$ cat config.mk
export PLATFORM = ihp-sg13g2
export DESIGN_NAME = eval_sequencer
export DESIGN_NICKNAME = d
export VERILOG_FILES = /design/src/rtl/eval_sequencer.sv
export SDC_FILE = /design/constraint.sdc
export NUM_CORES = 1
export LEC_CHECK = 0
export ABC_CLOCK_PERIOD_IN_PS = 4600
export BUFFER_PORTS_ARGS = -buffer_cell sg13g2_buf_2
export CORE_UTILIZATION = 50
export CTS_BUF_LIST = sg13g2_buf_4 sg13g2_buf_8
export DETAILED_ROUTE_END_ITERATION = 10
export GPL_TIMING_DRIVEN = 0
export PLACE_DENSITY = 0.85
export SLEW_MARGIN = 15
export SYNTH_ARGS = -nofsm -noshare
export SYNTH_HDL_FRONTEND = slang
export SYNTH_SLANG_ARGS = --single-unit
$ cat constraint.sdc
create_clock -name clk -period 4.6 [get_ports clk]
set_input_delay 0.46 -clock clk [delete_from_list [all_inputs] [get_ports clk]]
set_output_delay 0.46 -clock clk [all_outputs]
set_load 0.02 [all_outputs]
$ cat src/rtl/eval_sequencer.sv
// Launches one board into the evaluator bank, gathers every eval_mg term
// and hands the signed total to the search core.
`ifndef BOARD_WIDTH
`define BOARD_WIDTH 64
`endif

module eval_sequencer #(
  parameter int NUM_EVAL   = 4,
  parameter int EVAL_WIDTH = 24,
  parameter int OUT_WIDTH  = EVAL_WIDTH + $clog2(NUM_EVAL),
  parameter int TIMEOUT    = 64
) (
  input  logic                           clk,
  input  logic                           reset,
  input  logic                           req_valid,
  output logic                           req_ready,
  input  logic [`BOARD_WIDTH-1:0]        board_in,
  input  logic [3:0]                     castle_mask_in,
  output logic [`BOARD_WIDTH-1:0]        board,
  output logic [3:0]                     castle_mask,
  output logic                           board_valid,
  output logic                           clear_eval,
  input  logic [NUM_EVAL-1:0]            eval_valid_in,
  input  logic [NUM_EVAL*EVAL_WIDTH-1:0] eval_mg_in,
  output logic                           result_valid,
  input  logic                           result_ready,
  output logic signed [OUT_WIDTH-1:0]    result,
  output logic                           timeout_err
);

  localparam int CW = $clog2(TIMEOUT + 1);
  localparam logic [CW-1:0] LAST = CW'(TIMEOUT - 1);

  typedef enum logic [2:0] {
    IDLE, LAUNCH, WAIT, SUM, PRESENT, CLEAR
  } state_t;

  state_t state, state_nx;

  logic [NUM_EVAL-1:0]          done;
  logic [NUM_EVAL-1:0]          hit;
  logic [NUM_EVAL-1:0]          done_nx;
  logic                         all_done;
  logic                         expired;
  logic [CW-1:0]                cnt;
  logic signed [EVAL_WIDTH-1:0] terms [NUM_EVAL];
  logic signed [OUT_WIDTH-1:0]  sum;

  // A term is taken only on the first valid seen for that evaluator.
  assign hit      = eval_valid_in & ~done;
  assign done_nx  = done | hit;
  assign all_done = &done_nx;
  assign expired  = (cnt == LAST);

  always_comb begin
    sum = '0;
    for (int i = 0; i < NUM_EVAL; i++) begin
      sum = sum + OUT_WIDTH'(terms[i]);
    end
  end

  always_ff @(posedge clk) begin
    if (!reset) begin
      state <= IDLE;
    end else begin
      state <= state_nx;
    end
  end

  always_comb begin
    state_nx     = state;
    req_ready    = 1'b0;
    board_valid  = 1'b0;
    result_valid = 1'b0;
    clear_eval   = 1'b0;
    unique case (state)
      IDLE: begin
        req_ready = reset;
        if (req_valid) state_nx = LAUNCH;
      end
      LAUNCH: begin
        board_valid = reset;
        state_nx    = WAIT;
      end
      WAIT: begin
        if (all_done || expired) state_nx = SUM;
      end
      SUM: begin
        state_nx = PRESENT;
      end
      PRESENT: begin
        result_valid = reset;
        if (result_ready) state_nx = CLEAR;
      end
      CLEAR: begin
        clear_eval = reset;
        state_nx   = IDLE;
      end
      default: state_nx = IDLE;
    endcase
  end

  always_ff @(posedge clk) begin
    if (!reset) begin
      board       <= '0;
      castle_mask <= '0;
      done        <= '0;
      cnt         <= '0;
      result      <= '0;
      timeout_err <= 1'b0;
      for (int i = 0; i < NUM_EVAL; i++) terms[i] <= '0;
    end else begin
      unique case (state)
        IDLE: begin
          if (req_valid) begin
            board       <= board_in;
            castle_mask <= castle_mask_in;
            done        <= '0;
            cnt         <= '0;
            for (int i = 0; i < NUM_EVAL; i++) terms[i] <= '0;
          end
        end
        WAIT: begin
          cnt  <= cnt + 1'b1;
          done <= done_nx;
          for (int i = 0; i < NUM_EVAL; i++) begin
            if (hit[i]) begin
              terms[i] <= eval_mg_in[i*EVAL_WIDTH +: EVAL_WIDTH];
            end
          end
          // Missing terms stay at zero and the sum goes ahead.
          if (!all_done && expired) timeout_err <= 1'b1;
        end
        SUM: begin
          result <= sum;
        end
        default: ;
      endcase
    end
  end

endmodule

==> results of run 1 <==
worst reg2reg max path: stages (launching register included):
cell and delay [ns]:
dfrbpq_1 0.17, buf_1 0.13, or2_1 0.10, buf_1 0.09, nor2_1 0.04, buf_1 0.15, nand2_1 0.07, buf_1 0.10
buf_1 0.23, nand2_1 0.25, nor2_1 0.41, buf_1 0.26, buf_1 0.29, a22oi_1 0.12, inv_1 0.04
layer usage:
metal	vias to the layer above	wire, um	global-route usage
Metal5	-	1	0
Metal4	2	2790	0.00796
Metal3	388	24100	0.182
Metal2	5419	27200	0.285
Metal1	6233	-	-
flip-flops by register name (all words and copies together) (netlist names):
register / flops
done: 4
cnt: 7
terms: 96
state: 3
timeout_err: 1
castle_mask: 4
result: 26
board: 64
placed cells by master (no fill, tap or decap):
cell type,instances
buf_4,3
nor4_1,11
nand2b_1,9
tiehi,205
xor2_1,28
and3_1,14
or3_1,8
a21oi_2,2
nor2_2,1
buf_1,144
dfrbpq_1,205
buf_8,36
and3_2,1
a221oi_1,24
nor3_1,26
a21oi_1,152
or2_1,27
nor4_2,2
o21ai_1,66
inv_1,109
nor2_1,140
and4_1,4
and2_1,29
a21o_1,29
nand4_1,16
a22oi_1,119
mux2_1,5
nor2b_1,11
nand3_1,102
buf_2,290
xnor2_1,82
nand2_1,154
nand3b_1,3
or4_1,2
power breakdown:
group,internal (mW),switching [mW]
logic,0.381,0.670
clock network,0.544,0.459
registers,2.65,0.0735
total,3.57,1.20
per-stage QoR:
stage	setup slack (ns)	power, mW	hold slack [ns]
2_1_floorplan	2.49	3.40	0.273
3_5_place_dp	2.05	3.78	0.282
3_3_place_gp	2.20	3.70	0.277
5_1_grt	1.80	4.96	0.308
4_1_cts	2.03	4.77	0.292
6_report	2.03	4.78	0.292
kinds of logic after synthesis:
logic type	after synthesis	share of synthesized area
AOI/OAI and AO/OA	392	0.182
DFF	205	0.456
muxes	5	0.00412
and+or+nand+nor	560	0.216
other	1	0.000330
buffers and inverters	221	0.0682
xor gates and xnor gates	110	0.0726
area by class of cell:
| cell class | count | area share |
|---|---|---|
| Multi-Input combinational cell | 1067 | 0.385 |
| Timing Repair Buffer | 327 | 0.105 |
| Sequential cell | 205 | 0.370 |
| Inverter | 109 | 0.0219 |
| Tie cell | 205 | 0.0548 |
| Buffer | 112 | 0.0334 |
| Clock buffer | 34 | 0.0295 |
worst paths after layout:
kind / endpoint / slack, ns / cells past startpoint
setup reg to reg: terms[3][15]$_SDFFCE_PN0P_ / 2.03 / 14
hold / removal: timeout_err$_SDFFE_PN0P_ / 0.29 / 2
hold reg to reg: timeout_err$_SDFFE_PN0P_ / 0.29 / 2
setup / recovery: terms[3][15]$_SDFFCE_PN0P_ / 2.03 / 14
==> impl_metrics.env, run 1 <==
export IMPL_status="completed"
export IMPL_crit_slowest_cell="nor2_1"
export IMPL_synth_top_cell_by_area="dfrbpq_1"
export IMPL_numClockSinks=205
export IMPL_antenna_found_initial=0
export IMPL_hold_path_class="register to register"
export IMPL_tightest_slew_ns=0.429
export IMPL_relSlewSlack=0.829
export IMPL_dieArea_sq_mm=0.0599
export IMPL_fin_crit_ns=2.57
export IMPL_synth_avg_cell_area_sq_um=14.7
export IMPL_grt_pass1_vias=11900
export IMPL_fin_setup_tns_ns=0
export IMPL_taps=0
export IMPL_clk_pin_slew_ns=0.03
export IMPL_clock_skew_ns=0.0134
export IMPL_cts_resized=0
export IMPL_synth_cells_most_frequent="205 x dfrbpq_1, 154 x nand2_1, 152 x a21oi_1"
export IMPL_drive_above_1_share=0.163
export IMPL_globalplace_congestion=0.538
export IMPL_max_stage_delay_ns=0.41
export IMPL_routed_wirelength_um=54000
export IMPL_yosysTopAreaCellShare=0.456
export IMPL_crit_start="state[0]$_SDFFE_PN0P_"
export IMPL_cts_hold_buffers=0
export IMPL_rsz0062_at_grt="false"
export IMPL_cp_end_kind="register"
export IMPL_root_buffer="buf_8"
export IMPL_gr_total_overflow=0
export IMPL_fin_area_sq_mm=0.0271
export IMPL_start_kind="register"
export IMPL_clock_fmax_ghz=0.389
export IMPL_cts_setup_buffers=0
export IMPL_worst_ep_arrival_time_ns=2.73
export IMPL_clock_latency_ns=0.28
export IMPL_critPathRequiredTime_ns=4.76
export IMPL_grt_usage=0.116
export IMPL_register_area_sq_mm=0.0100
export IMPL_vias=12000
export IMPL_ys_seq_area_frac=0.456
export IMPL_io_pin_count=271
export IMPL_core_area_sq_mm=0.0435
export IMPL_drt_initial_drc_count=731
export IMPL_finalCritPeriodShare=0.559
export IMPL_fp_dieH_um=245
export IMPL_drv_cap=0
export IMPL_start_util=0.506
export IMPL_fp_dieW_um=245
export IMPL_hold_viol=0
export IMPL_synth_area_leaders="dfrbpq_1 46%, a21oi_1 6.3%, a22oi_1 5.9%"
export IMPL_vias_per_cell=5.85
export IMPL_setup_viol=0
export IMPL_cts_tree="built"
export IMPL_place_area_sq_mm=0.0263
export IMPL_numCtsBuffers=31
export IMPL_path_cells="buf_1 -> or2_1 -> buf_1 -> nor2_1 -> buf_1 -> nand2_1 -> buf_1 -> buf_1 -> nand2_1 -> nor2_1 -> buf_1 -> buf_1 -> a22oi_1 -> inv_1"
export IMPL_dpl_hpwl_um=44600
export IMPL_multi_input_area_sq_mm=0.0105
export IMPL_grt_max_degree=9
export IMPL_clk_path_buf_depth=3
export IMPL_critPathMaxFanout=8
export IMPL_grt_pass1_wl_um=81700
export IMPL_drt_wirelength_per_cell_um=26.2
export IMPL_ir_worst_vdd_v=0.00564
export IMPL_worst_path_buf_inv=8
export IMPL_ys_types=34
export IMPL_ys_ff_latch=205
export IMPL_synth_cells=1494
export IMPL_antennaDiodeCount=0
export IMPL_p_per_area_mw_per_mm2=176
export IMPL_num_rows=55
export IMPL_synth_area_sq_mm=0.0220
export IMPL_final_nets=2230
export IMPL_drc=0
export IMPL_drv_slew=0
export IMPL_layout_cells_non_filler=2059
export IMPL_dpl_cell_count=2025
export IMPL_htreeDepth=2
export IMPL_nFillCells=2321
export IMPL_portBuffers=268
export IMPL_r2r_start="state[0]$_SDFFE_PN0P_"
export IMPL_crit_family="buffers and inverters"
export IMPL_synth_most_common_cell="dfrbpq_1"
export IMPL_syn_to_final_growth_pct=23.4
export IMPL_fin_util=0.624
export IMPL_p_leak_nw=1150
export IMPL_synth_ff_type="dfrbpq_1"
export IMPL_yosysWarningCount=1
export IMPL_crit_type="register to register"
export IMPL_min_delay_start="timeout_err$_SDFFE_PN0P_"
export IMPL_drv_fanout=0
export IMPL_critPathMostFrequentCell="buf_1"
export IMPL_dr_pass1_iters=5
export IMPL_ant_nets=0
Power figures use the tool's default switching activity.
==> run 2, diff against run 1 <==
--- a/config.mk
+++ b/config.mk
@@ -5,7 +5,7 @@
 export SDC_FILE = /design/constraint.sdc
 export NUM_CORES = 1
 export LEC_CHECK = 0
-export ABC_CLOCK_PERIOD_IN_PS = 4600
+export ABC_CLOCK_PERIOD_IN_PS = 2500
 export BUFFER_PORTS_ARGS = -buffer_cell sg13g2_buf_2
 export CORE_UTILIZATION = 50
 export CTS_BUF_LIST = sg13g2_buf_4 sg13g2_buf_8
==> constraint.sdc (replaced) <==
create_clock -name clk -period 2.5 [get_ports clk]
set_input_delay 0.25 -clock clk [delete_from_list [all_inputs] [get_ports clk]]
set_output_delay 0.25 -clock clk [all_outputs]
set_load 0.02 [all_outputs]
==> impl_metrics.env, run 2 (synthesized netlist as in run 1, its figures left out) <==
export IMPL_status="completed"
export IMPL_register_area_sq_mm=0.0101
export IMPL_worst_slack_ns=0.0754
export IMPL_clock_skew_ns=0.0132
export IMPL_dpl_hpwl_um=44600
export IMPL_dp_worst_setup_slack_ns=-0.0521
export IMPL_dieArea_sq_mm=0.0599
export IMPL_grt_usage=0.116
export IMPL_reg2reg_depth=18
export IMPL_fp_dieH_um=245
export IMPL_numClockSinks=205
export IMPL_final_cell_mix="296 x buf_2, 205 x tiehi, 200 x dfrbpq_1"
export IMPL_multi_input_area_sq_mm=0.0105
export IMPL_critPathRequiredTime_ns=2.65
export IMPL_numCtsBuffers=31
export IMPL_grt_pass1_wl_um=81700
export IMPL_holdPathStages=3
export IMPL_rsz0062_at_grt="true"
export IMPL_taps=0
export IMPL_final_common_cell="buf_2"
export IMPL_fin_crit_ns=2.42
export IMPL_crit_type="register to register"
export IMPL_cts_hold_buffers=0
export IMPL_core_area_sq_mm=0.0435
export IMPL_top_regs="terms: 96 flops, board: 64 flops, result: 26 flops"
export IMPL_num_rows=55
export IMPL_antenna_found_initial=0
export IMPL_tightest_slew_ns=0.450
export IMPL_worst_ep_arrival_time_ns=2.57
export IMPL_layout_cells_non_filler=2094
export IMPL_syn_to_final_growth_pct=24.9
export IMPL_ir_worst_vdd_v=0.0104
export IMPL_drive_above_1_share=0.171
export IMPL_vias_per_cell=5.85
export IMPL_start_kind="register"
export IMPL_swShare=0.253
export IMPL_grt_max_degree=9
export IMPL_p_seq_frac=0.567
export IMPL_ant_nets=0
export IMPL_regToRegSetupSlack_ns=0.08
export IMPL_r2r_start="terms[3][1]$_SDFFCE_PN0P_"
export IMPL_p_per_area_mw_per_mm2=321
export IMPL_globalplace_congestion=0.538
export IMPL_drt_wirelength_per_cell_um=26.2
export IMPL_hold_path_class="primary input to register"
export IMPL_clk_path_buf_depth=3
export IMPL_dr_pass1_iters=5
export IMPL_switchingPower_mw=2.23
export IMPL_p_leak_nw=1140
export IMPL_p_int_mw=6.60
export IMPL_gr_total_overflow=0
export IMPL_routed_wirelength_um=54800
export IMPL_drt_initial_drc_count=781
export IMPL_top_register="terms"
export IMPL_clock_latency_ns=0.28
export IMPL_worst_r2r_endpoint="result[24]$_SDFFE_PN0P_"
export IMPL_clock_fmax_ghz=0.412
export IMPL_cp_end_kind="register"
export IMPL_critPathMaxFanout=6
export IMPL_dpl_cell_count=2025
export IMPL_fp_dieW_um=245
export IMPL_portBuffers=268
export IMPL_cts_tree="built"
export IMPL_largest_reg_flops=96
export IMPL_clockPowerShare=0.209
export IMPL_htreeDepth=2
export IMPL_hold_viol=0
export IMPL_root_buffer="buf_8"
export IMPL_drc=0
export IMPL_setup_viol=0
export IMPL_start_util=0.506
export IMPL_crit_path_end="result[24]$_SDFFE_PN0P_"
export IMPL_drv_slew=0
export IMPL_relSlewSlack=0.821
export IMPL_grt_pass1_vias=11900
export IMPL_clk_pin_slew_ns=0.04
export IMPL_final_nets=2265
export IMPL_antennaDiodeCount=0
export IMPL_vias=12200
export IMPL_drv_cap=0
export IMPL_nFillCells=2297
export IMPL_finalCritPeriodShare=0.970
export IMPL_pwr_share_comb=0.224
export IMPL_crit_start="terms[3][1]$_SDFFCE_PN0P_"
export IMPL_drv_fanout=0
export IMPL_io_pin_count=271
## run 2: changes by cell type in the layout (fill, tap and decap cells not counted), moves of 2 or more
cell and delta:
buf_2 +6, dfrbpq_2 +5, nor2_1 -6, buf_4 +2
nor2_2 +6, a21oi_2 +3, a21oi_1 -3, buf_1 +27
dfrbpq_1 -5
## run 2: final cells by class
| cell class | instances | share of cell area |
|---|---|---|
| flip-flops and latches | 205 | 0.366 |
| inverters | 109 | 0.0216 |
| plain buffers | 111 | 0.0329 |
| clock buffers | 34 | 0.0292 |
| tie cells | 205 | 0.0541 |
| repair buffers | 363 | 0.114 |
| multi-input cells | 1067 | 0.382 |
## run 2: worst min path at each step
stage | startpoint | end | slack, ns
floorplan | done[2]$_SDFFE_PN0P_ | done[2]$_SDFFE_PN0P_ | 0.27
global placement | timeout_err$_SDFFE_PN0P_ | timeout_err$_SDFFE_PN0P_ | 0.28
detailed placement | result[16]$_SDFFE_PN0P_ | result[16]$_SDFFE_PN0P_ | 0.28
CTS | eval_mg_in[66] | terms[2][18]$_SDFFE_PP0P_ | 0.13
global route | eval_mg_in[38] | terms[1][14]$_SDFFCE_PN0P_ | 0.13
finish | eval_mg_in[52] | terms[2][4]$_SDFFE_PP0P_ | 0.15
## run 2: per-layer routing
| layer | global-route usage | vias up | routed length, um |
|---|---|---|---|
| Metal1 | - | 6298 | - |
| Metal2 | 0.285 | 5517 | 27600 |
| Metal3 | 0.182 | 429 | 24200 |
| Metal4 | 0.00796 | 5 | 2860 |
| Metal5 | 0 | - | 87 |
## run 2: power groups by stage
stage | sequential [mW] | clock, mW | combinational, mW
global route | 5.03 | 1.98 | 2.17
floorplan | 5.12 | 0 | 1.13
global placement | 5.04 | 0 | 1.77
detailed placement | 5.05 | 0 | 1.91
CTS | 5.01 | 1.86 | 1.91
finish | 5.01 | 1.84 | 1.98
## run 2: metrics by stage
step / setup TNS, ns / area, sq um / total power [mW] / hold WS (ns) / util
after floorplan: 0 / 23500 / 6.25 / 0.273 / -
after global placement: 0 / 25900 / 6.81 / 0.277 / 0.596
after detailed placement: -0.369 / 26300 / 6.96 / 0.282 / 0.606
after CTS: 0 / 27200 / 8.78 / 0.127 / 0.624
after global routing: -0.196 / 27500 / 9.18 / 0.129 / 0.632
final: 0 / 27500 / 8.84 / 0.154 / 0.632
## run 2: repair_timing
action                                  4_1_cts  5_1_grt
gates resized for setup                       1       19
pin swaps                                     0       25
endpoints found under the setup margin        8       58
setup buffers                                 0       36
## run 2: worst max-delay path, cell delays in order (launching register included)
cell	delay, ns
dfrbpq_2	0.21
xnor2_1	0.12
xnor2_1	0.15
buf_2	0.12
o21ai_1	0.09
nand3_1	0.10
buf_2	0.11
buf_1	0.09
a221oi_1	0.17
nand3_1	0.13
buf_4	0.11
and4_1	0.09
a22oi_1	0.08
buf_2	0.13
a221oi_1	0.11
or3_1	0.16
buf_2	0.10
nor4_1	0.18
nor4_2	0.06
==> run 3, diff against run 2 <==
--- a/config.mk
+++ b/config.mk
@@ -7,11 +7,13 @@
 export LEC_CHECK = 0
 export ABC_CLOCK_PERIOD_IN_PS = 2500
 export BUFFER_PORTS_ARGS = -buffer_cell sg13g2_buf_2
-export CORE_UTILIZATION = 50
+export CELL_PAD_IN_SITES_DETAIL_PLACEMENT = 1
+export CELL_PAD_IN_SITES_GLOBAL_PLACEMENT = 2
+export CORE_UTILIZATION = 36
 export CTS_BUF_LIST = sg13g2_buf_4 sg13g2_buf_8
 export DETAILED_ROUTE_END_ITERATION = 10
 export GPL_TIMING_DRIVEN = 0
-export PLACE_DENSITY = 0.85
+export PLACE_DENSITY = 0.94
 export SLEW_MARGIN = 15
 export SYNTH_ARGS = -nofsm -noshare
 export SYNTH_HDL_FRONTEND = slang
==> impl_metrics.env, run 3 (synthesized netlist as in run 1, its figures left out) <==
export IMPL_status="completed"
export IMPL_root_buffer="buf_8"
export IMPL_reg2reg_depth=16
export IMPL_cts_tree="built"
export IMPL_setup_viol=0
export IMPL_drt_wirelength_per_cell_um=29.5
export IMPL_drv_fanout=0
export IMPL_final_nets=2276
export IMPL_clock_fmax_ghz=0.417
export IMPL_clk_pin_slew_ns=0.04
export IMPL_dpl_hpwl_um=50800
export IMPL_crit_type="register to register"
export IMPL_rsz0062_at_grt="true"
export IMPL_hold_viol=0
export IMPL_dieArea_sq_mm=0.0797
export IMPL_fin_crit_ns=2.40
export IMPL_worst_r2r_endpoint="result[21]$_SDFFE_PN0P_"
export IMPL_ir_worst_vdd_v=0.00810
export IMPL_wl_metal3_um=27700
export IMPL_r2r_start="terms[1][2]$_SDFFCE_PN0P_"
export IMPL_start_kind="register"
export IMPL_portBuffers=268
export IMPL_ant_nets=0
export IMPL_p_leak_nw=1970
export IMPL_report_power_total_mw=8.93
export IMPL_numClockSinks=205
export IMPL_hold_path_class="primary input to register"
export IMPL_fin_setup_tns_ns=0
export IMPL_fp_dieW_um=282
export IMPL_htreeDepth=2
export IMPL_cp_end_kind="register"
export IMPL_core_area_sq_mm=0.0606
export IMPL_top_regs="terms: 96 flops, board: 64 flops, result: 26 flops"
export IMPL_top_register="terms"
export IMPL_clock_latency_ns=0.29
export IMPL_num_rows=65
export IMPL_dr_pass1_iters=4
export IMPL_gr_total_overflow=0
export IMPL_regToRegSetupSlack_ns=0.10
export IMPL_final_common_cell="buf_2"
export IMPL_largest_reg_flops=96
export IMPL_taps=0
export IMPL_antenna_found_initial=0
export IMPL_grt_pass1_wl_um=92100
export IMPL_min_delay_start="board_in[25]"
export IMPL_routed_wirelength_um=62100
export IMPL_metal2_length_um=33400
export IMPL_p_per_area_mw_per_mm2=323
export IMPL_top_layer="Metal5"
export IMPL_drv_slew=0
export IMPL_globalplace_congestion=0.591
export IMPL_drv_cap=0
export IMPL_clk_path_buf_depth=3
export IMPL_drt_initial_drc_count=677
export IMPL_relSlewSlack=0.833
export IMPL_metal4WireLength_um=1050
export IMPL_finalCritPeriodShare=0.959
export IMPL_whs_endpoint="board[25]$_SDFFE_PN0P_"
export IMPL_start_util=0.363
export IMPL_fin_util=0.456
export IMPL_critPathMaxFanout=6
export IMPL_critPathRequiredTime_ns=2.65
export IMPL_vias=12100
export IMPL_io_pin_count=271
export IMPL_nFillCells=4419
export IMPL_final_cell_mix="293 x buf_2, 205 x tiehi, 199 x dfrbpq_1"
export IMPL_antennaDiodeCount=0
export IMPL_clock_skew_ns=0.0143
export IMPL_numCtsBuffers=31
export IMPL_drive_above_1_share=0.173
export IMPL_holdPathStages=3
export IMPL_grt_usage=0.0993
export IMPL_drc=0
export IMPL_fp_dieH_um=282
export IMPL_syn_to_final_growth_pct=25.6
export IMPL_tightest_slew_ns=0.420
export IMPL_grt_max_degree=9
export IMPL_vias_per_cell=5.75
export IMPL_worst_ep_arrival_time_ns=2.55
export IMPL_grt_pass1_vias=12500
## run 3: cell count changes in the layout (fill, tap and decap cells not counted), moves of 2 or more
cell    delta
nor2_1     -2
inv_1      +3
nor2_2     +2
buf_8      +2
buf_1     +11
buf_2      -3
## run 3: how the worst max path moves through the flow
stage                                     from                    endpoint  cells past startpoint
floorplan            terms[3][8]$_SDFFCE_PN0P_     result[25]$_SDFFE_PN0P_                     16
global placement    terms[3][14]$_SDFFCE_PN0P_     result[22]$_SDFFE_PN0P_                     13
detailed placement       state[0]$_SDFFE_PN0P_  terms[0][20]$_SDFFCE_PN0P_                     14
CTS                      state[0]$_SDFFE_PN0P_  terms[3][15]$_SDFFCE_PN0P_                     14
global route         terms[1][2]$_SDFFCE_PN0P_     result[21]$_SDFFE_PN0P_                     16
finish               terms[1][2]$_SDFFCE_PN0P_     result[21]$_SDFFE_PN0P_                     16
## run 3: critical path, cell delays in order (launching register included)
cell	delay, ns
dfrbpq_2	0.21
xnor2_1	0.15
xor2_1	0.19
and3_1	0.16
o21ai_1	0.06
buf_2	0.10
buf_1	0.09
a221oi_1	0.18
nand3_1	0.12
buf_4	0.10
and4_1	0.10
a22oi_1	0.08
buf_2	0.13
nand2_1	0.09
a221oi_1	0.26
or4_1	0.17
nand4_1	0.09
## run 3: cell type report
cell class | count | area, sq um | area share
Buffer | 109 | 909 | 0.0329
Clock buffer | 33 | 778 | 0.0282
Clock inverter | 3 | 16.3 | 0.000591
Inverter | 109 | 593 | 0.0215
Multi-Input combinational cell | 1067 | 10500 | 0.381
Sequential cell | 205 | 10100 | 0.364
Tie cell | 205 | 1490 | 0.0538
Timing Repair Buffer | 376 | 3260 | 0.118
## run 3: timing repair
action                     CTS  global route
setup endpoints to repair   53            64
resized for setup            2            28
pin swaps                    2            34
setup buffers                3            47
hold buffers                 0             0
## run 3: stage by stage
stage / instance area, sq um / cells / hold WS, ns / worst slack (ns)
after floorplan: 23500 / 1698 / 0.273 / 0.393
after global placement: 25900 / 1966 / 0.274 / -0.0533
after detailed placement: 26300 / 2025 / 0.284 / -0.146
after CTS: 27200 / 2064 / 0.118 / -0.135
after global routing: 27600 / 2107 / 0.115 / -0.0732
final: 27600 / 2107 / 0.145 / 0.102
## run 3: power breakdown
part / internal, mW / switching [mW] / total (mW)
clock: 0.977 / 0.888 / 1.87
sequential: 4.87 / 0.142 / 5.02
combinational: 0.740 / 1.31 / 2.05
## run 3: per-layer routing
layer,vias to the layer above,track usage
Metal1,6324,-
Metal2,5601,0.249
Metal3,184,0.157
Metal4,4,0.000324
Metal5,-,0
